Note: the PDK is modified. The flow below ran on ASAP7 with modified .lib files, in which the cells' delays, pin capacitances and power were randomly rescaled. The results are therefore not those of the original ASAP7. The other PDK files (.lef, .gds, wire RC) are unchanged.

$ cat src/rtl/pipe_hazard_ctrl.sv
// rtl/pipe_hazard_ctrl.sv - pipeline stall/flush/freeze control for the IF_ID..MEM_WB stage registers
module pipe_hazard_ctrl #(
  parameter int CNT_W        = 16,
  parameter int FLUSH_CYCLES = 1,
  parameter int MAX_WAIT     = 255
) (
  input  logic             clk,
  input  logic             async_reset,
  input  logic [4:0]       id_rs1,
  input  logic [4:0]       id_rs2,
  input  logic             id_uses_rs1,
  input  logic             id_uses_rs2,
  input  logic [4:0]       ex_rd,
  input  logic             ex_is_load,
  input  logic             ex_reg_en,
  input  logic             branch_taken,
  input  logic             dmem_req,
  input  logic             dmem_ready,
  output logic             pc_en,
  output logic             if_id_en,
  output logic             if_id_flush,
  output logic             id_ex_flush,
  output logic             ex_mem_flush,
  output logic             pipe_en,
  output logic [1:0]       state,
  output logic [CNT_W-1:0] stall_count,
  output logic             mem_timeout
);

  typedef enum logic [1:0] {
    RUN      = 2'd0,
    MEM_WAIT = 2'd1,
    FLUSH    = 2'd2,
    UNUSED   = 2'd3
  } state_t;

  localparam int WAIT_W = $clog2(MAX_WAIT + 1);
  localparam logic [2:0]        FLUSH_LOAD = 3'(FLUSH_CYCLES);
  localparam logic [WAIT_W-1:0] WAIT_MAX   = WAIT_W'(MAX_WAIT);
  localparam logic [WAIT_W-1:0] WAIT_LAST  = WAIT_W'(MAX_WAIT - 1);
  localparam logic [WAIT_W-1:0] WAIT_ONE   = WAIT_W'(1);
  localparam logic [CNT_W-1:0]  CNT_ONE    = CNT_W'(1);

  state_t            cur_state, nxt_state;
  logic [2:0]        flush_cnt, flush_cnt_nxt;
  logic [WAIT_W-1:0] wait_cnt;
  logic              load_use, mem_stall;

  assign load_use = ex_is_load & ex_reg_en & (ex_rd != 5'd0) &
                    ((id_uses_rs1 & (id_rs1 == ex_rd)) | (id_uses_rs2 & (id_rs2 == ex_rd)));
  assign mem_stall = dmem_req & ~dmem_ready;
  assign state     = cur_state;

  always_comb begin
    pc_en         = 1'b1;
    if_id_en      = 1'b1;
    pipe_en       = 1'b1;
    if_id_flush   = 1'b0;
    id_ex_flush   = 1'b0;
    ex_mem_flush  = 1'b0;
    nxt_state     = cur_state;
    flush_cnt_nxt = flush_cnt;
    case (cur_state)
      RUN, MEM_WAIT: begin
        if (mem_stall) begin
          pc_en     = 1'b0;
          if_id_en  = 1'b0;
          pipe_en   = 1'b0;
          nxt_state = MEM_WAIT;
        end else if (branch_taken) begin
          if_id_flush   = 1'b1;
          id_ex_flush   = 1'b1;
          ex_mem_flush  = 1'b1;
          flush_cnt_nxt = FLUSH_LOAD;
          nxt_state     = (FLUSH_LOAD != 3'd0) ? FLUSH : RUN;
        end else if (load_use) begin
          pc_en       = 1'b0;
          if_id_en    = 1'b0;
          id_ex_flush = 1'b1;
          nxt_state   = RUN;
        end else begin
          nxt_state = RUN;
        end
      end
      FLUSH: begin
        // A memory stall freezes the bubble window in place rather than leaving FLUSH.
        if (mem_stall) begin
          pc_en    = 1'b0;
          if_id_en = 1'b0;
          pipe_en  = 1'b0;
        end else if (branch_taken) begin
          if_id_flush   = 1'b1;
          id_ex_flush   = 1'b1;
          ex_mem_flush  = 1'b1;
          flush_cnt_nxt = FLUSH_LOAD;
          nxt_state     = (FLUSH_LOAD != 3'd0) ? FLUSH : RUN;
        end else begin
          if_id_flush   = 1'b1;
          flush_cnt_nxt = (flush_cnt > 3'd1) ? flush_cnt - 3'd1 : 3'd0;
          nxt_state     = (flush_cnt > 3'd1) ? FLUSH : RUN;
        end
      end
      default: begin
        nxt_state     = RUN;
        flush_cnt_nxt = 3'd0;
      end
    endcase
  end

  always_ff @(posedge clk or negedge async_reset) begin
    if (!async_reset) begin
      cur_state   <= RUN;
      flush_cnt   <= 3'd0;
      wait_cnt    <= '0;
      stall_count <= '0;
      mem_timeout <= 1'b0;
    end else begin
      cur_state <= nxt_state;
      flush_cnt <= flush_cnt_nxt;
      if (!pc_en && (stall_count != '1)) begin
        stall_count <= stall_count + CNT_ONE;
      end
      if (mem_stall) begin
        if (wait_cnt != WAIT_MAX) begin
          wait_cnt <= wait_cnt + WAIT_ONE;
        end
        if (wait_cnt >= WAIT_LAST) begin
          mem_timeout <= 1'b1;
        end
      end else begin
        wait_cnt <= '0;
      end
    end
  end

endmodule
$ cat config.mk
export PLATFORM = asap7
export DESIGN_NAME = pipe_hazard_ctrl
export DESIGN_NICKNAME = d
export VERILOG_FILES = /design/src/rtl/pipe_hazard_ctrl.sv
export SDC_FILE = /design/constraint.sdc
export NUM_CORES = 1
export LEC_CHECK = 0
export ABC_AREA = 1
export BC_NLDM_LIB_FILES = /design/modified/asap7sc7p5t_AO_RVT_FF_nldm_211120.lib /design/modified/asap7sc7p5t_INVBUF_RVT_FF_nldm_220122.lib /design/modified/asap7sc7p5t_OA_RVT_FF_nldm_211120.lib /design/modified/asap7sc7p5t_SIMPLE_RVT_FF_nldm_211120.lib /design/modified/asap7sc7p5t_SEQ_RVT_FF_nldm_220123.lib
export BUFFER_PORTS_ARGS = -buffer_cell BUFx2_ASAP7_75t_R
export CAP_MARGIN = 20
export CORE_MARGIN = 3
export CORE_UTILIZATION = 57
export CORNER = BC
export DETAILED_ROUTE_END_ITERATION = 8
export PLACE_DENSITY_LB_ADDON = 0.12
export SLEW_MARGIN = 20
export SYNTH_ARGS = -nofsm -noshare
export SYNTH_HDL_FRONTEND = slang
export SYNTH_SLANG_ARGS = --single-unit
$ cat constraint.sdc
# times in ps, capacitances in fF
create_clock -name clk -period 190 [get_ports clk]
set_input_delay 19 -clock clk [delete_from_list [all_inputs] [get_ports clk]]
set_output_delay 19 -clock clk [all_outputs]
set_load 1 [all_outputs]
$ cat asap7_excerpts/config.mk
# Some lines of asap7/config.mk
# The design's config.mk overrides what is set with ?=.
export DONT_USE_CELLS          = *x1p*_ASAP7* *xp*_ASAP7*
export DONT_USE_CELLS          += SDF* ICG*
export IO_PLACER_H             ?= M4
export IO_PLACER_V             ?= M5
export MIN_ROUTING_LAYER       ?= M2
export MIN_CLK_ROUTING_LAYER   ?= M4
export MAX_ROUTING_LAYER       ?= M7
$ cat asap7_excerpts/tech.lef
# Some lines of asap7/lef/asap7_tech_1x_201209.lef
LAYER M1
  TYPE ROUTING ;
  DIRECTION VERTICAL ;
  PITCH 0.036 ;
  WIDTH 0.018 ;
END M1
LAYER M2
  TYPE ROUTING ;
  DIRECTION HORIZONTAL ;
  WIDTH 0.018 ;
  PITCH 0.045 0.036 ;
END M2
LAYER M3
  TYPE ROUTING ;
  DIRECTION VERTICAL ;
  PITCH 0.036 ;
  WIDTH 0.018 ;
END M3
LAYER M4
  TYPE ROUTING ;
  DIRECTION HORIZONTAL ;
  PITCH 0.048 ;
  WIDTH 0.024 ;
END M4
LAYER M5
  TYPE ROUTING ;
  DIRECTION VERTICAL ;
  PITCH 0.048 ;
  WIDTH 0.024 ;
END M5
LAYER M6
  TYPE ROUTING ;
  DIRECTION HORIZONTAL ;
  PITCH 0.064 ;
  WIDTH 0.032 ;
END M6
LAYER M7
  TYPE ROUTING ;
  DIRECTION VERTICAL ;
  PITCH 0.064 ;
  WIDTH 0.032 ;
  TYPE ROUTING ;
  DIRECTION VERTICAL ;
END M7
# Some lines of asap7/lef/asap7sc7p5t_28_R_1x_220121a.lef
SITE asap7sc7p5t
  CLASS CORE ;
  SIZE 0.054 BY 0.270 ;
END asap7sc7p5t
$ cat asap7_excerpts/setRC.tcl
# Some lines of asap7/setRC.tcl
# kohm/um and fF/um, for estimates until the routed wires are extracted.
set_layer_rc -layer M2 -resistance 4.62311E-02 -capacitance 1.84542E-01
set_layer_rc -layer M3 -resistance 3.63251E-02 -capacitance 1.53955E-01
set_layer_rc -layer M4 -resistance 2.03083E-02 -capacitance 1.89434E-01
set_layer_rc -layer M5 -resistance 1.93005E-02 -capacitance 1.71593E-01
set_layer_rc -layer M6 -resistance 1.18619E-02 -capacitance 1.76146E-01
set_layer_rc -layer M7 -resistance 1.25311E-02 -capacitance 1.47030E-01
set_wire_rc -signal -resistance 3.23151E-02 -capacitance 1.73323E-01
set_wire_rc -clock -resistance 5.13971E-02 -capacitance 1.44549E-01
$ cat asap7_excerpts/modified/cells.lib
/* modified .lib: these are not the original PDK's values */
/* An excerpt, not the whole library; the values are the modified ones that the flow read. Cells:
   for some kinds of gate, the type with the most instances after synthesis (run 1). It also covers
   part of the worst setup path after synthesis (run 1). Some of that path's arcs have their delay
   table, with only the index points near the path's slews and loads. The other tables are samples,
   cut to their first index points. All files have the units and conditions of the first. Other
   cells, attributes and tables are omitted. */
/* /design/modified/asap7sc7p5t_AO_RVT_FF_nldm_211120.lib (modified) */
library (asap7sc7p5t_AO_RVT_FF_nldm_211120) {
  delay_model : table_lookup;
  capacitive_load_unit (1,ff);
  leakage_power_unit : "1pW";
  time_unit : "1ps";
  voltage_unit : "1V";
  input_threshold_pct_fall : 50;
  input_threshold_pct_rise : 50;
  nom_voltage : 0.77;
  output_threshold_pct_fall : 50;
  output_threshold_pct_rise : 50;
  slew_lower_threshold_pct_fall : 10;
  slew_lower_threshold_pct_rise : 10;
  slew_upper_threshold_pct_fall : 90;
  slew_upper_threshold_pct_rise : 90;
  lu_table_template (delay_template_7x7_x1) {
    variable_1 : input_net_transition;
    variable_2 : total_output_net_capacitance;
  }
  cell (AOI21x1_ASAP7_75t_R) {
    area : 0.11664;
    leakage_power () {
      value : 68.6737;
    }
    pin (Y) {
      direction : output;
      function : "(!A1 * !B) + (!A2 * !B)";
      max_capacitance : 23.04;
      timing () {
        related_pin : "A1";
        timing_sense : negative_unate;
        timing_type : combinational;
        cell_fall (delay_template_7x7_x1) {
          index_1 ("5, 10");
          index_2 ("1.44, 2.88");
          values ( \
            "7.89348, 10.8242", \
            "9.34115, 12.2974" \
          );
        }
      }
    }
    pin (A1) {
      direction : input;
      capacitance : 1.10341;
      rise_capacitance : 1.08872;
      fall_capacitance : 1.10341;
    }
    pin (A2) {
      direction : input;
      capacitance : 0.969895;
      rise_capacitance : 0.969068;
      fall_capacitance : 0.969895;
    }
    pin (B) {
      direction : input;
      capacitance : 1.10504;
      rise_capacitance : 1.10504;
      fall_capacitance : 1.10283;
    }
  }
}
/* /design/modified/asap7sc7p5t_INVBUF_RVT_FF_nldm_220122.lib (modified) */
library (asap7sc7p5t_INVBUF_RVT_FF_nldm_211120) {
  lu_table_template (delay_template_7x7_x1) {
    variable_1 : input_net_transition;
    variable_2 : total_output_net_capacitance;
  }
  cell (BUFx12f_ASAP7_75t_R) {
    area : 0.26244;
    pin (Y) {
      direction : output;
      function : "A";
      max_capacitance : 368.64;
      timing () {
        related_pin : "A";
        timing_sense : positive_unate;
        timing_type : combinational;
        cell_rise (delay_template_7x7_x1) {
          index_1 ("10, 20, 40");
          index_2 ("5.76, 11.52, 23.04");
          values ( \
            "11.1637, 12.7221, 15.4203", \
            "13.2538, 14.8302, 17.5398", \
            "16.1182, 17.7208, 20.4761" \
          );
        }
      }
    }
    pin (A) {
      direction : input;
      capacitance : 1.76919;
      rise_capacitance : 1.76919;
      fall_capacitance : 1.7659;
    }
  }
  cell (BUFx2_ASAP7_75t_R) {
    area : 0.0729;
    leakage_power () {
      value : 35.6612;
    }
    pin (Y) {
      direction : output;
      function : "A";
      max_capacitance : 92.16;
    }
    pin (A) {
      direction : input;
      capacitance : 0.392389;
      rise_capacitance : 0.392389;
      fall_capacitance : 0.39216;
    }
  }
  cell (INVx1_ASAP7_75t_R) {
    area : 0.04374;
    leakage_power () {
      value : 19.8959;
    }
    pin (Y) {
      direction : output;
      function : "!A";
      max_capacitance : 46.08;
      timing () {
        related_pin : "A";
        timing_sense : negative_unate;
        timing_type : combinational;
        cell_rise (delay_template_7x7_x1) {
          index_1 ("5, 10, 20");
          index_2 ("0.72, 1.44, 2.88");
          values ( \
            "5.5599, 7.67398, 11.8137", \
            "7.14212, 9.4742, 13.5953", \
            "9.38125, 12.479, 17.3602" \
          );
        }
      }
    }
    pin (A) {
      direction : input;
      capacitance : 0.546973;
      rise_capacitance : 0.546942;
      fall_capacitance : 0.546973;
    }
  }
}
/* /design/modified/asap7sc7p5t_OA_RVT_FF_nldm_211120.lib (modified) */
library (asap7sc7p5t_OA_RVT_FF_nldm_211120) {
  lu_table_template (delay_template_7x7_x1) {
    variable_1 : input_net_transition;
    variable_2 : total_output_net_capacitance;
  }
  cell (OAI21x1_ASAP7_75t_R) {
    area : 0.11664;
    leakage_power () {
      value : 38.4613;
    }
    pin (Y) {
      direction : output;
      function : "(!A1 * !A2) + (!B)";
      max_capacitance : 46.08;
      timing () {
        related_pin : "A1";
        timing_sense : negative_unate;
        timing_type : combinational;
        cell_rise (delay_template_7x7_x1) {
          index_1 ("5, 10");
          index_2 ("0.72, 1.44, 2.88");
          values ( \
            "8.84396, 11.0664, 15.3665", \
            "10.5902, 12.7779, 17.0911" \
          );
        }
      }
    }
    pin (A1) {
      direction : input;
      capacitance : 0.929407;
      rise_capacitance : 0.929407;
      fall_capacitance : 0.91869;
    }
    pin (A2) {
      direction : input;
      capacitance : 0.80919;
      rise_capacitance : 0.808207;
      fall_capacitance : 0.80919;
    }
    pin (B) {
      direction : input;
      capacitance : 1.03417;
      rise_capacitance : 1.0337;
      fall_capacitance : 1.03417;
    }
  }
}
/* /design/modified/asap7sc7p5t_SIMPLE_RVT_FF_nldm_211120.lib (modified) */
library (asap7sc7p5t_SIMPLE_RVT_FF_nldm_250407) {
  lu_table_template (delay_template_7x7) {
    variable_1 : input_net_transition;
    variable_2 : total_output_net_capacitance;
  }
  power_lut_template (power_template_7x7) {
    variable_1 : input_transition_time;
    variable_2 : total_output_net_capacitance;
  }
  cell (AND2x2_ASAP7_75t_R) {
    area : 0.08748;
    cell_leakage_power : 71.2838;
    leakage_power () {
      value : 71.2838;
    }
    pin (Y) {
      direction : output;
      function : "(A * B)";
      max_capacitance : 92.16;
      timing () {
        related_pin : "A";
        timing_sense : positive_unate;
        timing_type : combinational;
        cell_rise (delay_template_7x7) {
          index_1 ("5, 10, 20");
          index_2 ("1.44, 2.88, 5.76");
          values ( \
            "13.6336, 15.9681, 19.9951", \
            "14.5436, 16.8759, 20.8976", \
            "16.1677, 18.5123, 22.5459" \
          );
        }
      }
    }
    pin (A) {
      direction : input;
      capacitance : 0.486353;
      rise_capacitance : 0.486353;
      fall_capacitance : 0.476643;
    }
    pin (B) {
      direction : input;
      capacitance : 0.496229;
      rise_capacitance : 0.49548;
      fall_capacitance : 0.496229;
    }
  }
  cell (NAND2x1_ASAP7_75t_R) {
    area : 0.08748;
    cell_leakage_power : 56.9578;
    leakage_power () {
      value : 56.9578;
    }
    pin (Y) {
      direction : output;
      function : "(!A) + (!B)";
      max_capacitance : 46.08;
    }
    pin (A) {
      direction : input;
      capacitance : 0.895553;
      rise_capacitance : 0.895553;
      fall_capacitance : 0.867607;
    }
    pin (B) {
      direction : input;
      capacitance : 0.896856;
      rise_capacitance : 0.89552;
      fall_capacitance : 0.896856;
    }
  }
  cell (NAND3x2_ASAP7_75t_R) {
    area : 0.2916;
    pin (Y) {
      direction : output;
      function : "(!A) + (!B) + (!C)";
      max_capacitance : 92.16;
      timing () {
        related_pin : "A";
        timing_sense : negative_unate;
        timing_type : combinational;
        cell_rise (delay_template_7x7) {
          index_1 ("10, 20");
          index_2 ("5.76, 11.52");
          values ( \
            "16.1799, 24.609", \
            "19.6746, 28.1185" \
          );
        }
      }
      timing () {
        related_pin : "B";
        timing_sense : negative_unate;
        timing_type : combinational;
        cell_rise (delay_template_7x7) {
          index_1 ("5, 10, 20, 40");
          index_2 ("1.44, 2.88, 5.76");
          values ( \
            "10.0404, 12.2567, 16.5144", \
            "11.6853, 13.9062, 18.2192", \
            "14.9563, 17.4322, 21.7754", \
            "19.8576, 23.0213, 28.4383" \
          );
        }
      }
    }
    pin (A) {
      direction : input;
      capacitance : 2.39961;
      rise_capacitance : 2.3912;
      fall_capacitance : 2.39961;
    }
    pin (B) {
      direction : input;
      capacitance : 2.34138;
      rise_capacitance : 2.34138;
      fall_capacitance : 2.26687;
    }
    pin (C) {
      direction : input;
      capacitance : 2.17236;
      rise_capacitance : 2.17236;
      fall_capacitance : 2.09162;
    }
  }
  cell (NOR2x1_ASAP7_75t_R) {
    area : 0.08748;
    cell_leakage_power : 27.065;
    leakage_power () {
      value : 27.065;
    }
    pin (Y) {
      direction : output;
      function : "(!A * !B)";
      max_capacitance : 46.08;
      internal_power () {
        related_pin : "B";
        rise_power (power_template_7x7) {
          index_1 ("5, 10, 20");
          index_2 ("0.72, 1.44, 2.88");
          values ( \
            "0.489533, 0.500846, 0.509945", \
            "0.476955, 0.486336, 0.4987", \
            "0.474732, 0.479492, 0.487377" \
          );
        }
      }
    }
    pin (A) {
      direction : input;
      capacitance : 0.91513;
      rise_capacitance : 0.88431;
      fall_capacitance : 0.91513;
    }
    pin (B) {
      direction : input;
      capacitance : 0.92752;
      rise_capacitance : 0.92752;
      fall_capacitance : 0.925873;
    }
  }
  cell (NOR2x2_ASAP7_75t_R) {
    area : 0.1458;
    pin (Y) {
      direction : output;
      function : "(!A * !B)";
      max_capacitance : 92.16;
      timing () {
        related_pin : "B";
        timing_sense : negative_unate;
        timing_type : combinational;
        cell_fall (delay_template_7x7) {
          index_1 ("10, 20, 40, 80");
          index_2 ("1.44, 2.88, 5.76");
          values ( \
            "5.90979, 7.53312, 10.4237", \
            "7.32669, 9.47346, 12.9124", \
            "9.22246, 12.0131, 16.509", \
            "11.7444, 15.4103, 21.3389" \
          );
        }
      }
    }
    pin (A) {
      direction : input;
      capacitance : 1.77098;
      rise_capacitance : 1.71258;
      fall_capacitance : 1.77098;
    }
    pin (B) {
      direction : input;
      capacitance : 1.87033;
      rise_capacitance : 1.87033;
      fall_capacitance : 1.86678;
    }
  }
  cell (OR2x2_ASAP7_75t_R) {
    area : 0.08748;
    cell_leakage_power : 45.9236;
    leakage_power () {
      value : 45.9236;
    }
    pin (Y) {
      direction : output;
      function : "(A) + (B)";
      max_capacitance : 92.16;
      timing () {
        related_pin : "A";
        timing_sense : positive_unate;
        timing_type : combinational;
        cell_rise (delay_template_7x7) {
          index_1 ("5, 10");
          index_2 ("1.44, 2.88");
          values ( \
            "16.2834, 18.9685", \
            "18.0626, 20.7407" \
          );
        }
      }
    }
    pin (A) {
      direction : input;
      capacitance : 0.499484;
      rise_capacitance : 0.488515;
      fall_capacitance : 0.499484;
    }
    pin (B) {
      direction : input;
      capacitance : 0.497677;
      rise_capacitance : 0.497677;
      fall_capacitance : 0.49718;
    }
  }
  cell (TIEHIx1_ASAP7_75t_R) {
    area : 0.04374;
    cell_leakage_power : 0.78701;
    leakage_power () {
      value : 0.78701;
    }
    pin (H) {
      direction : output;
      function : "1";
    }
  }
  cell (XOR2x2_ASAP7_75t_R) {
    area : 0.16038;
    cell_leakage_power : 80.4372;
    leakage_power () {
      value : 80.4372;
    }
    pin (Y) {
      direction : output;
      function : "(A * !B) + (!A * B)";
      max_capacitance : 92.16;
      timing () {
        related_pin : "A";
        timing_sense : non_unate;
        timing_type : combinational;
        cell_rise (delay_template_7x7) {
          index_1 ("5, 10");
          index_2 ("1.44, 2.88, 5.76");
          values ( \
            "22.2974, 24.7928, 29.0408", \
            "23.7137, 26.2132, 30.4603" \
          );
        }
      }
      internal_power () {
        related_pin : "B";
        rise_power (power_template_7x7) {
          index_1 ("5, 10");
          index_2 ("1.44, 2.88");
          values ( \
            "1.06329, 1.07439", \
            "1.05322, 1.06657" \
          );
        }
      }
    }
    pin (A) {
      direction : input;
      capacitance : 0.716995;
      rise_capacitance : 0.661478;
      fall_capacitance : 0.716995;
    }
    pin (B) {
      direction : input;
      capacitance : 0.778853;
      rise_capacitance : 0.778853;
      fall_capacitance : 0.774144;
    }
  }
}
/* /design/modified/asap7sc7p5t_SEQ_RVT_FF_nldm_220123.lib (modified) */
library (asap7sc7p5t_SEQ_RVT_FF_nldm_220123) {
  lu_table_template (delay_template_7x7) {
    variable_1 : input_net_transition;
    variable_2 : total_output_net_capacitance;
  }
  power_lut_template (passive_power_template_7x1) {
    variable_1 : input_transition_time;
  }
  cell (DFFASRHQNx1_ASAP7_75t_R) {
    area : 0.37908;
    leakage_power () {
      value : 87.7087;
    }
    pin (QN) {
      direction : output;
      function : "IQN";
      max_capacitance : 46.08;
      timing () {
        related_pin : "CLK";
        timing_sense : non_unate;
        timing_type : rising_edge;
        cell_rise (delay_template_7x7) {
          index_1 ("5, 10");
          index_2 ("1.44, 2.88");
          values ( \
            "36.0235, 41.2118", \
            "37.3809, 42.5717" \
          );
        }
      }
    }
    pin (CLK) {
      direction : input;
      capacitance : 0.477994;
      rise_capacitance : 0.477994;
      fall_capacitance : 0.47781;
      internal_power () {
        when : "(!D * !RESETN * !SETN * !QN)";
        rise_power (passive_power_template_7x1) {
          index_1 ("5, 10, 20");
          values ( \
            "0.24084, 0.237355, 0.23398" \
          );
        }
      }
    }
    pin (D) {
      direction : input;
      capacitance : 0.592258;
      rise_capacitance : 0.592258;
      fall_capacitance : 0.589485;
    }
    pin (RESETN) {
      direction : input;
      capacitance : 0.762764;
      rise_capacitance : 0.762764;
      fall_capacitance : 0.760288;
    }
    pin (SETN) {
      direction : input;
      capacitance : 1.10624;
      rise_capacitance : 1.104;
      fall_capacitance : 1.10624;
    }
    ff (IQN,IQNN) {
      clear : "!SETN";
      clocked_on : "CLK";
      next_state : "!D";
      preset : "!RESETN";
    }
  }
}
# results with the modified .lib
The excerpt's cells in the synthesized netlist (run 1)

Cells by type:

| cell type                     | number | total area (um^2) |
|---|---|---|
| NOR2x1                        | 47     | 4.112 |
| INVx1                         | 37     | 1.618 |
| DFFASRHQNx1                   | 30     | 11.372 |
| AOI21x1                       | 18     | 2.100 |
| XOR2x2                        | 17     | 2.726 |
| NAND2x1                       | 14     | 1.225 |
| NOR2x2                        | 12     | 1.750 |
| AND2x2                        | 5      | 0.437 |
| BUFx2                         | 5      | 0.364 |
| OAI21x1                       | 3      | 0.350 |
| NAND3x2                       | 2      | 0.583 |
| BUFx12f                       | 1      | 0.262 |
| OR2x2                         | 1      | 0.087 |
| TIEHIx1                       | 1      | 0.044 |
| types not in the excerpt (16) | 63     | 7.800 |
| all cells                     | 256    | 34.832 |

Cell delays on the worst setup path before layout (run 1)

Ideal clock, no wire load.

Kind: reg2reg
Launch clock arrival: 0.0 ps

Arc by arc:

| cell type   | arc     | edge in and out | input slew (ps) | fanout | output load (fF) | cell delay (ps) | arrival at the output (ps) |
|---|---|---|---|---|---|---|---|
| DFFASRHQNx1 | CLK->QN | rise->rise      | 0.0             | 3      | 2.25             | 37.6            | 37.6 |
| NOR2x1      | B->Y    | rise->fall      | 20.9            | 2      | 3.16             | 13.5            | 51.1 |
| NAND3x2     | B->Y    | fall->rise      | 17.8            | 4      | 4.95             | 19.8            | 70.9 |
| NOR3x2      | A->Y    | rise->fall      | 27.3            | 4      | 4.56             | 13.7            | 84.6 |
| NAND3x2     | A->Y    | fall->rise      | 17.2            | 6      | 7.37             | 21.1            | 105.6 |
| NOR2x2      | B->Y    | rise->fall      | 34.9            | 2      | 2.41             | 10.5            | 116.2 |
| NAND2x2     | B->Y    | fall->rise      | 12.8            | 3      | 3.95             | 13.1            | 129.3 |
| BUFx12f     | A->Y    | rise->rise      | 19.4            | 10     | 10.89            | 14.5            | 143.8 |
| AOI21x1     | A1->Y   | rise->fall      | 8.7             | 1      | 1.77             | 9.6             | 153.4 |
| NOR2x2      | A->Y    | fall->rise      | 17.3            | 1      | 0.59             | 6.4             | 159.9 |

Arrival time: 159.9 ps
Data required time: 176.9 ps
Slack: 17.0 ps

# results with the modified .lib
==> flow_summary_export.csv, run 1 <==
group,metric,value,unit
outcome,outcome,"completed",
place,gp_congestion,0.521,
yosys,ys_warn_count,1,
floorplanning,die_w,13.8,µm
critical_path,end_kind,"primary output",
yosys,synth_seq_area_share,32.6,%
detailed_routing,wl_m3,312,µm
critical_path,rr_worst_depth,9,
floorplanning,io-pin-count,49,
hold_path,hold_path_class,"in -> async",
detailed_routing,wl_m2,212,µm
sta,slew_headroom,71.0,%
clocking,cts_tree,"built",
clocking,htree_num_levels,2,
run,cap_violations,0,
yosys,ys_types,30,
sta,rsz0062_at_grt,"false",
global_route,grt_pass1_wl,1050,µm
detailed_routing,drt_pass1_iterations,4,
floorplanning,start_util,59.3,%
clocking,path_clk_slew,20,ps
place,dp_hpwl,537,µm
detailed_routing,drc,0,
global_route,grt_pass1_vias,2219,
clocking,insertion_delay,29,ps
clocking,cts_buffer_depth,2,
floorplanning,dieArea,191,µm²
yosys,yosys_register_bits,30,
yosys,async_flop_share,100,%
pwr,power.total,946,µW
cells_and_area,drive_gt1_share,39.4,%
sta,worst_pin_slew,92.7,ps
clocking,clock-root-buffer,"BUFx2",
clocking,clock-sinks,30,
sta,post-route-min-period,179,ps
critical_path,worstSetupStartpoint,"state[1]",
sta,finalHoldViolCount,0,
cells_and_area,n_antenna_cell,0,
detailed_routing,finalWirelength,658,µm
yosys,synthFlopType,"DFFASRHQNx1",
critical_path,criticalPathCategory,"reg -> out",
detailed_routing,m4_length,88,µm
critical_path,critPathLaunchType,"flop",
yosys,syn_avg_cell_area,0.136,µm²
sta,finalSetupTns,0,ps
yosys,syn_area,34.8,µm²
critical_path,r2r_slack,12,ps
critical_path,r2r_end,"stall_count[8]",
detailed_routing,post_drt_wl_per_cell,1.61,µm
cells_and_area,fillers,356,
detailed_routing,final_antenna_net_count,0,
yosys,synth_cells,256,
detailed_routing,vias,2294,
sta,finalMaxSlewViolations,0,
clocking,cts_made_buffers,5,
sta,finalSetupViolCount,0,
critical_path,endpoint,"pc_en",
critical_path,cp.arrival,160,ps
global_route,track_usage,4.22,%
sta,finalCritPeriodShare,94.2,%
cells_and_area,syn_to_final_growth,23.1,%
floorplanning,num_rows,28,
place,numPortBuffers,48,
critical_path,r2r-start,"stall_count[1]",
detailed_routing,vias_per_cell,5.61,
sta,fmax,5590,MHz
pwr,power_density,22100,nW/µm²
critical_path,cp_max_fo,4,
global_route,overflow,0,
cells_and_area,fin_nets,376,
pwr,ir_worst_vdd,0.00521,V
sta,skew,2.85,ps
critical_path,crit_required,171,ps
global_route,grt_max_degree,31,
floorplanning,die_height,13.8,µm
pwr,leakage,13.3,nW
floorplanning,core_area,58.8,µm²
detailed_routing,drt_iter0_markers,22,
Yosys cell counts, types with 3 or more instances:
master / number / area [µm²]
AO21x1: 9 / 0.787
OAI21x1: 3 / 0.350
AOI21x1: 18 / 2.10
OA21x2: 3 / 0.306
BUFx6f: 3 / 0.437
DFFASRHQNx1: 30 / 11.4
AND3x1: 4 / 0.350
NAND2x1: 14 / 1.22
INVx1: 37 / 1.62
NOR3x1: 14 / 2.25
XOR2x1: 3 / 0.525
AND2x2: 5 / 0.437
XOR2x2: 17 / 2.73
XNOR2x2: 4 / 0.642
NOR2x2: 12 / 1.75
NOR2x1: 47 / 4.11
AO32x1: 3 / 0.350
INVx2: 10 / 0.583
BUFx2: 5 / 0.365
layer usage:
metal / global-route usage (%) / share of wire (%)
M2: 7.75 / 32
M3: 8.01 / 47
M4: 3.00 / 13
M5: 1.97 / 6.7
M6: 0 / 0
M7: 0 / 0
timing repair:
action | 4_1_cts | 5_1_grt
endpoints found under the setup margin | 2 | 11
hold buffers | 1 | 2
hold endpoints to repair | 1 | 8
pin swaps | 0 | 1
resized for setup | 0 | 1
setup buffers | 4 | 10
where the power goes:
group	switching, mW	internal, mW
logic	0.300	0.239
clock network	0.0843	0.0625
registers	0.0585	0.202
cell families after synthesis:
logic type / Yosys count / synth area share, %
and+or+nand+nor: 104 / 33.8
xor gates and xnor gates: 25 / 11.7
buffers and inverters: 59 / 10.0
DFF: 30 / 32.6
AOI/OAI and AO/OA: 37 / 11.7
other: 1 / 0.126
critical path, cell delays in order, from the launching register on:
cell and delay [ps]:
DFFASRHQNx1 45, INVx2 11, NOR2x1 8, INVx1 11
AND2x2 17, INVx2 8, OAI21x1 7, BUFx6f 12
BUFx2 11
sequential cells by signal, summed over array words and instances (netlist names):
signal       count
flush_cnt        3
mem_timeout      1
stall_count     16
state            2
wait_cnt         8
how the worst min path moves through the flow:
stage	startpoint	endpoint	slack, ps	depth (start not counted)
after global placement	dmem_req	state[0]	30	2
after global routing	dmem_req	state[0]	4	3
final	async_reset	stall_count[13]	3	2
after CTS	dmem_ready	state[0]	0.5	3
after detailed placement	dmem_req	state[0]	30	2
after floorplan	async_reset	flush_cnt[0]	4	0
final cells by class:
type | instances | area [µm²] | area share, %
tap | 56 | 1.63 | 3.81
sequential | 30 | 11.4 | 26.5
timing repair buffer | 70 | 5.50 | 12.8
clock buffer | 6 | 0.598 | 1.39
clock inverter | 2 | 0.175 | 0.408
multi-input combinational | 166 | 19.9 | 46.5
tie | 30 | 1.31 | 3.06
inverter | 49 | 2.36 | 5.51
through the flow:
stage	util [%]	setup slack, ps	std cells	instance area [µm²]	hold slack [ps]
after CTS	71.1	5.52	397	41.8	0.488
after global placement	69.0	13.3	384	40.6	29.7
final	72.9	11.1	409	42.9	2.89
after floorplan	-	17.0	285	36.1	3.96
after detailed placement	69.0	10.0	384	40.6	30.3
after global routing	72.9	1.86	409	42.9	4.24
cell usage in the layout (no fill, tap or decap), types with 4 or more instances in the layout:
| master | count |
|---|---|
| BUFx2 | 56 |
| NOR2x1 | 47 |
| INVx1 | 36 |
| DFFASRHQNx1 | 30 |
| TIEHIx1 | 30 |
| AOI21x1 | 18 |
| XOR2x2 | 17 |
| BUFx3 | 17 |
| NAND2x1 | 14 |
| NOR3x1 | 14 |
| NOR2x2 | 12 |
| INVx2 | 11 |
| AO21x1 | 9 |
| AND2x2 | 5 |
| AND3x1 | 4 |
| XNOR2x2 | 4 |
Power figures use the tool's default switching activity.
==> run 2: changes to the inputs <==
--- a/config.mk
+++ b/config.mk
@@ -9,8 +9,10 @@
 export BC_NLDM_LIB_FILES = /design/modified/asap7sc7p5t_AO_RVT_FF_nldm_211120.lib /design/modified/asap7sc7p5t_INVBUF_RVT_FF_nldm_220122.lib /design/modified/asap7sc7p5t_OA_RVT_FF_nldm_211120.lib /design/modified/asap7sc7p5t_SIMPLE_RVT_FF_nldm_211120.lib /design/modified/asap7sc7p5t_SEQ_RVT_FF_nldm_220123.lib
 export BUFFER_PORTS_ARGS = -buffer_cell BUFx2_ASAP7_75t_R
 export CAP_MARGIN = 20
+export CELL_PAD_IN_SITES_DETAIL_PLACEMENT = 0
+export CELL_PAD_IN_SITES_GLOBAL_PLACEMENT = 1
 export CORE_MARGIN = 3
-export CORE_UTILIZATION = 57
+export CORE_UTILIZATION = 45
 export CORNER = BC
 export DETAILED_ROUTE_END_ITERATION = 8
 export PLACE_DENSITY_LB_ADDON = 0.12
# results with the modified .lib
==> run 2 against run 1 <==
Utilization fell by 15 points. Wire length shrank 1.2%. Clock-buffer cell count down 1. Clock power down 25%. Final cell count decreased by 0.73%. Critical endpoint is now stall_count[14].
==> flow_summary_export.csv, run 2 (synthesis gave the netlist of run 1 again) <==
group,metric,value,unit
clocking,path_clk_slew,17,ps
outcome,outcome,"completed",
place,dp_cells,390,
floorplanning,dieArea,219,µm²
detailed_routing,drc,0,
detailed_routing,drt_pass1_iterations,2,
critical_path,r2r_slack,8,ps
detailed_routing,drt_iter0_markers,27,
sta,slew_headroom,73.0,%
detailed_routing,post_drt_wl_per_cell,1.60,µm
global_route,grt_pass1_vias,2089,
critical_path,cp_max_fo,14,
critical_path,crit_required,207,ps
pwr,ir_worst_vdd,0.00469,V
clocking,clock-sinks,30,
detailed_routing,top_layer,"M5",
hold_path,hold_path_class,"in -> reg",
cells_and_area,final_cell_mix,"55 x BUFx2, 47 x NOR2x1, 36 x INVx1",
place,gp_congestion,0.526,
sta,skew,2.29,ps
sta,fmax,5490,MHz
sta,finalHoldViolCount,0,
floorplanning,die_w,14.8,µm
cells_and_area,final_common_cell,"BUFx2",
cells_and_area,fin_cells,406,
critical_path,criticalPathCategory,"reg -> reg",
place,numPortBuffers,48,
sta,worst_pin_slew,86.5,ps
detailed_routing,vias_per_cell,5.36,
detailed_routing,m4_length,85,µm
global_route,grt_pass1_wl,1040,µm
detailed_routing,vias,2176,
critical_path,rr_worst_depth,8,
cells_and_area,top_register,"stall_count",
cells_and_area,reg.largest.list,"stall_count (16), wait_cnt (8), flush_cnt (3)",
floorplanning,die_height,14.8,µm
detailed_routing,wl_m2,239,µm
clocking,cts_made_buffers,5,
cells_and_area,syn_to_final_growth,20.9,%
pwr,power_density,21600,nW/µm²
sta,post-route-min-period,182,ps
sta,finalSetupViolCount,0,
floorplanning,num_rows,31,
detailed_routing,final_antenna_net_count,0,
clocking,cts_buffer_depth,2,
floorplanning,start_util,47.6,%
detailed_routing,finalWirelength,650,µm
sta,rsz0062_at_grt,"false",
critical_path,crit_path_cell_trace,"NOR2x2 -> NAND3x2 -> NOR3x2 -> NAND3x2 -> BUFx3 -> NOR3x2 -> NOR2x1 -> AOI21x1",
critical_path,endpoint,"stall_count[14]",
cells_and_area,n_antenna_cell,0,
cells_and_area,fillers,435,
critical_path,worstSetupStartpoint,"stall_count[1]",
place,dp_hpwl,529,µm
cells_and_area,drive_gt1_share,37.8,%
critical_path,r2r-start,"stall_count[1]",
global_route,overflow,0,
global_route,track_usage,3.72,%
critical_path,r2r_end,"stall_count[14]",
detailed_routing,wl_m3,282,µm
clocking,htree_num_levels,2,
global_route,grt_max_degree,31,
clocking,clock-root-buffer,"BUFx2",
floorplanning,io-pin-count,49,
floorplanning,core_area,73.2,µm²
sta,finalCritPeriodShare,95.8,%
critical_path,critPathLaunchType,"flop",
clocking,cts_tree,"built",
sta,finalMaxSlewViolations,0,
critical_path,cp.arrival,199,ps
run,cap_violations,0,
cells_and_area,fin_nets,368,
critical_path,slowest_delay,46,ps
cells_and_area,largest_reg_flops,16,
sta,finalSetupTns,0,ps
clocking,insertion_delay,29,ps
critical_path,end_kind,"flop",
critical_path,critPathSlowestCell,"DFFASRHQNx1",
pwr,leakage,12.9,nW
-- run 2: cell count changes in the layout (fill, tap and decap cells not counted), sizes merged --
cell  previous run  this run
BUF             76        67
-- run 2: critical path: cells and delay by family (launching register included) --
kind	cells	cell delay, ps
buffers and inverters	1	16
DFF	1	46
and+or+nand+nor	6	92
AOI/OAI and AO/OA	1	11
-- run 2: through the flow --
stage / util (%) / setup WS [ps] / instance area [µm²] / hold WS [ps] / power, mW
after CTS: 56.8 / 3.65 / 41.6 / 0.449 / 0.919
after global placement: 55.7 / 11.6 / 40.8 / 29.8 / 0.804
after global routing: 57.5 / 0.131 / 42.1 / 0.0306 / 0.959
after detailed placement: 55.7 / 8.83 / 40.8 / 30.0 / 0.807
after floorplan: - / 17.0 / 36.1 / 3.96 / 0.706
final: 57.5 / 7.94 / 42.1 / 1.34 / 0.909
-- run 2: what timing repair did --
action                                  4_1_cts  5_1_grt
resized for setup                             0        2
setup buffers                                 3        4
hold buffers                                  1        1
endpoints found under the setup margin        2       11
endpoints found under the hold margin         1        7
pin swaps                                     0        1
-- run 2: cell type report --
type,instances,area [µm²],share of cell area (%)
clock buffers,5,0.365,0.866
clock inverters,2,0.146,0.346
inverters,49,2.38,5.64
multi-input cells,166,19.9,47.3
flip-flops and latches,30,11.4,27.0
well taps,62,1.81,4.29
tie cells,30,1.31,3.12
repair buffers,62,4.81,11.4
-- run 2: how the worst min path moves through the flow --
stage	startpoint	to	slack, ps	cells after the start
detailed placement	dmem_req	state[0]	30	2
global placement	dmem_req	state[0]	30	2
global route	dmem_ready	state[0]	0.03	3
CTS	dmem_ready	state[0]	0.4	3
finish	dmem_ready	state[0]	1	3
floorplan	async_reset	flush_cnt[0]	4	0
-- run 2: metal layers --
metal  up-vias  track usage, %
M1         910               -
M2        1148            7.26
M3          88            6.69
M4          30            2.85
M5           0            1.56
M6           0               0
M7           -               0
-- run 2: power by group --
part / switching, mW / total [mW] / leakage, nW / internal [mW]
Combinational: 0.298 / 0.537 / 11.2 / 0.239
Clock: 0.0777 / 0.110 / 0.149 / 0.0325
Sequential: 0.0585 / 0.261 / 1.58 / 0.202
Total: 0.435 / 0.909 / 12.9 / 0.474
==> run 3: changes to the inputs <==
--- a/config.mk
+++ b/config.mk
@@ -9,10 +9,10 @@
 export BC_NLDM_LIB_FILES = /design/modified/asap7sc7p5t_AO_RVT_FF_nldm_211120.lib /design/modified/asap7sc7p5t_INVBUF_RVT_FF_nldm_220122.lib /design/modified/asap7sc7p5t_OA_RVT_FF_nldm_211120.lib /design/modified/asap7sc7p5t_SIMPLE_RVT_FF_nldm_211120.lib /design/modified/asap7sc7p5t_SEQ_RVT_FF_nldm_220123.lib
 export BUFFER_PORTS_ARGS = -buffer_cell BUFx2_ASAP7_75t_R
 export CAP_MARGIN = 20
-export CELL_PAD_IN_SITES_DETAIL_PLACEMENT = 0
-export CELL_PAD_IN_SITES_GLOBAL_PLACEMENT = 1
+export CELL_PAD_IN_SITES_DETAIL_PLACEMENT = 2
+export CELL_PAD_IN_SITES_GLOBAL_PLACEMENT = 2
 export CORE_MARGIN = 3
-export CORE_UTILIZATION = 45
+export CORE_UTILIZATION = 37
 export CORNER = BC
 export DETAILED_ROUTE_END_ITERATION = 8
 export PLACE_DENSITY_LB_ADDON = 0.12
# results with the modified .lib
==> run 3 against run 2 <==
Sequential share of layout area down 1.0 points. Critical endpoint is now if_id_en. Largest cell class unchanged. Clock-buffer cell count grew 3. Worst setup slack improved by 0.36 ps. Clock power is 80% higher. Utilization decreased by 9.6 points. Register-to-register slack improved by 5 ps. Final area rose by 4.0%. Global-route usage increased by 0.10 points. First-iteration DRC count rose by 67%. Maximum frequency increased by 0.20%. Non-clock buffer count rose by 9. Critical path type is now reg -> out.
==> flow_summary_export.csv, run 3 (synthesis gave the netlist of run 1 again) <==
group,metric,value,unit
clocking,clock-root-buffer,"BUFx2",
outcome,outcome,"completed",
detailed_routing,drc,0,
cells_and_area,fin_cells,424,
sta,post-route-min-period,182,ps
floorplanning,start_util,38.1,%
clocking,insertion_delay,29,ps
critical_path,cp_max_fo,4,
sta,worst_pin_slew,87.3,ps
critical_path,r2r_slack,13,ps
floorplanning,die_w,15.7,µm
critical_path,r2r-start,"state[1]",
place,numPortBuffers,48,
critical_path,criticalPathCategory,"reg -> out",
cells_and_area,largest_reg_flops,16,
global_route,grt_pass1_wl,1200,µm
critical_path,cp.arrival,163,ps
place,gp_congestion,0.515,
sta,finalSetupViolCount,0,
detailed_routing,finalWirelength,786,µm
critical_path,endpoint,"if_id_en",
cells_and_area,n_antenna_cell,0,
detailed_routing,vias,2312,
clocking,cts_buffer_depth,2,
pwr,ir_worst_vdd,0.00573,V
detailed_routing,drt_iter0_markers,45,
place,dp_hpwl,626,µm
global_route,grt_max_degree,31,
sta,timing.hold.ws,3.00,ps
detailed_routing,drt_pass1_iterations,4,
floorplanning,die_height,15.7,µm
detailed_routing,final_antenna_net_count,0,
pwr,power_density,23100,nW/µm²
clocking,cts_tree,"built",
detailed_routing,vias_per_cell,5.45,
floorplanning,dieArea,247,µm²
floorplanning,io-pin-count,49,
cells_and_area,fin_nets,377,
place,dp_cells,398,
hold_path,hold_path_class,"in -> reg",
clocking,cts_made_buffers,5,
clocking,htree_num_levels,2,
critical_path,worstSetupStartpoint,"state[1]",
sta,finalMaxSlewViolations,0,
clocking,path_clk_slew,17,ps
cells_and_area,syn_to_final_growth,25.7,%
critical_path,end_kind,"primary output",
sta,skew,2.94,ps
pwr,leakage,13.5,nW
cells_and_area,drive_gt1_share,39.8,%
clocking,clock-sinks,30,
critical_path,critPathLaunchType,"flop",
global_route,overflow,0,
cells_and_area,final_common_cell,"BUFx2",
floorplanning,num_rows,35,
sta,fmax,5500,MHz
sta,slew_headroom,72.7,%
cells_and_area,final_cell_mix,"55 x BUFx2, 47 x NOR2x1, 35 x INVx1",
detailed_routing,post_drt_wl_per_cell,1.85,µm
cells_and_area,reg.largest.list,"stall_count (16), wait_cnt (8), flush_cnt (3)",
sta,finalCritPeriodShare,95.6,%
run,cap_violations,0,
critical_path,r2r_end,"stall_count[14]",
sta,finalHoldViolCount,0,
cells_and_area,top_register,"stall_count",
critical_path,rr_worst_depth,10,
global_route,track_usage,3.82,%
global_route,grt_pass1_vias,2431,
cells_and_area,fillers,654,
critical_path,crit_required,171,ps
floorplanning,core_area,91.3,µm²
[run 3: changes by cell type in the layout (fill, tap and decap cells not counted), sizes merged]
cell  change
INV       -2
BUF      +12
[run 3: worst min path at each step]
stage	startpoint	endpoint	slack, ps	cells past startpoint
after floorplan	async_reset	flush_cnt[0]	4	0
after global placement	dmem_req	state[0]	30	2
after detailed placement	dmem_req	state[0]	31	2
after CTS	async_reset	wait_cnt[3]	1	1
after global routing	dmem_ready	state[0]	2	3
final	dmem_ready	state[0]	3	3
[run 3: timing repair]
| action | 4_1_cts | 5_1_grt |
|---|---|---|
| hold buffers | 1 | 1 |
| gates resized for setup | 0 | 2 |
| endpoints found under the setup margin | 2 | 14 |
| pin swaps | 0 | 1 |
| setup buffers | 3 | 13 |
| endpoints found under the hold margin | 1 | 4 |
[run 3: layout make-up]
type	instances	area [µm²]	share of cell area, %
sequential	30	11.4	26.0
clock buffer	8	1.06	2.43
timing repair buffer	71	5.72	13.0
multi-input combinational	166	19.9	45.5
tap	70	2.04	4.66
tie	30	1.31	3.00
inverter	49	2.38	5.43
[run 3: critical path, stage by stage (launching register included)]
cell and delay (ps):
DFFASRHQNx1 48, INVx2 12, NOR2x1 10, INVx2 8, AND2x2 16, INVx2 8
OAI21x1 7, BUFx6f 12, BUFx2 11
[run 3: layer usage]
layer,wire (µm),global-route usage (%),up-vias
M2,273,6.92,1269
M5,40,1.50,0
M3,387,7.68,81
M1,-,-,929
M7,0,0,-
M4,85,2.58,33
M6,0,0,0
[run 3: metrics by stage]
| stage | setup TNS [ps] | area, µm² | util [%] | total power, mW | worst slack, ps |
|---|---|---|---|---|---|
| floorplan | 0 | 36.1 | - | 0.706 | 17.0 |
| global placement | 0 | 41.0 | 44.9 | 0.808 | 9.47 |
| detailed placement | 0 | 41.0 | 44.9 | 0.817 | 6.38 |
| CTS | 0 | 42.4 | 46.4 | 1.02 | 1.88 |
| global route | -2.84 | 43.8 | 47.9 | 1.06 | -1.53 |
| finish | 0 | 43.8 | 47.9 | 1.01 | 8.30 |
[run 3: report_power, final]
part	internal (mW)	total, mW	switching [mW]
Sequential	0.202	0.262	0.0597
Combinational	0.242	0.549	0.307
Clock	0.117	0.198	0.0810
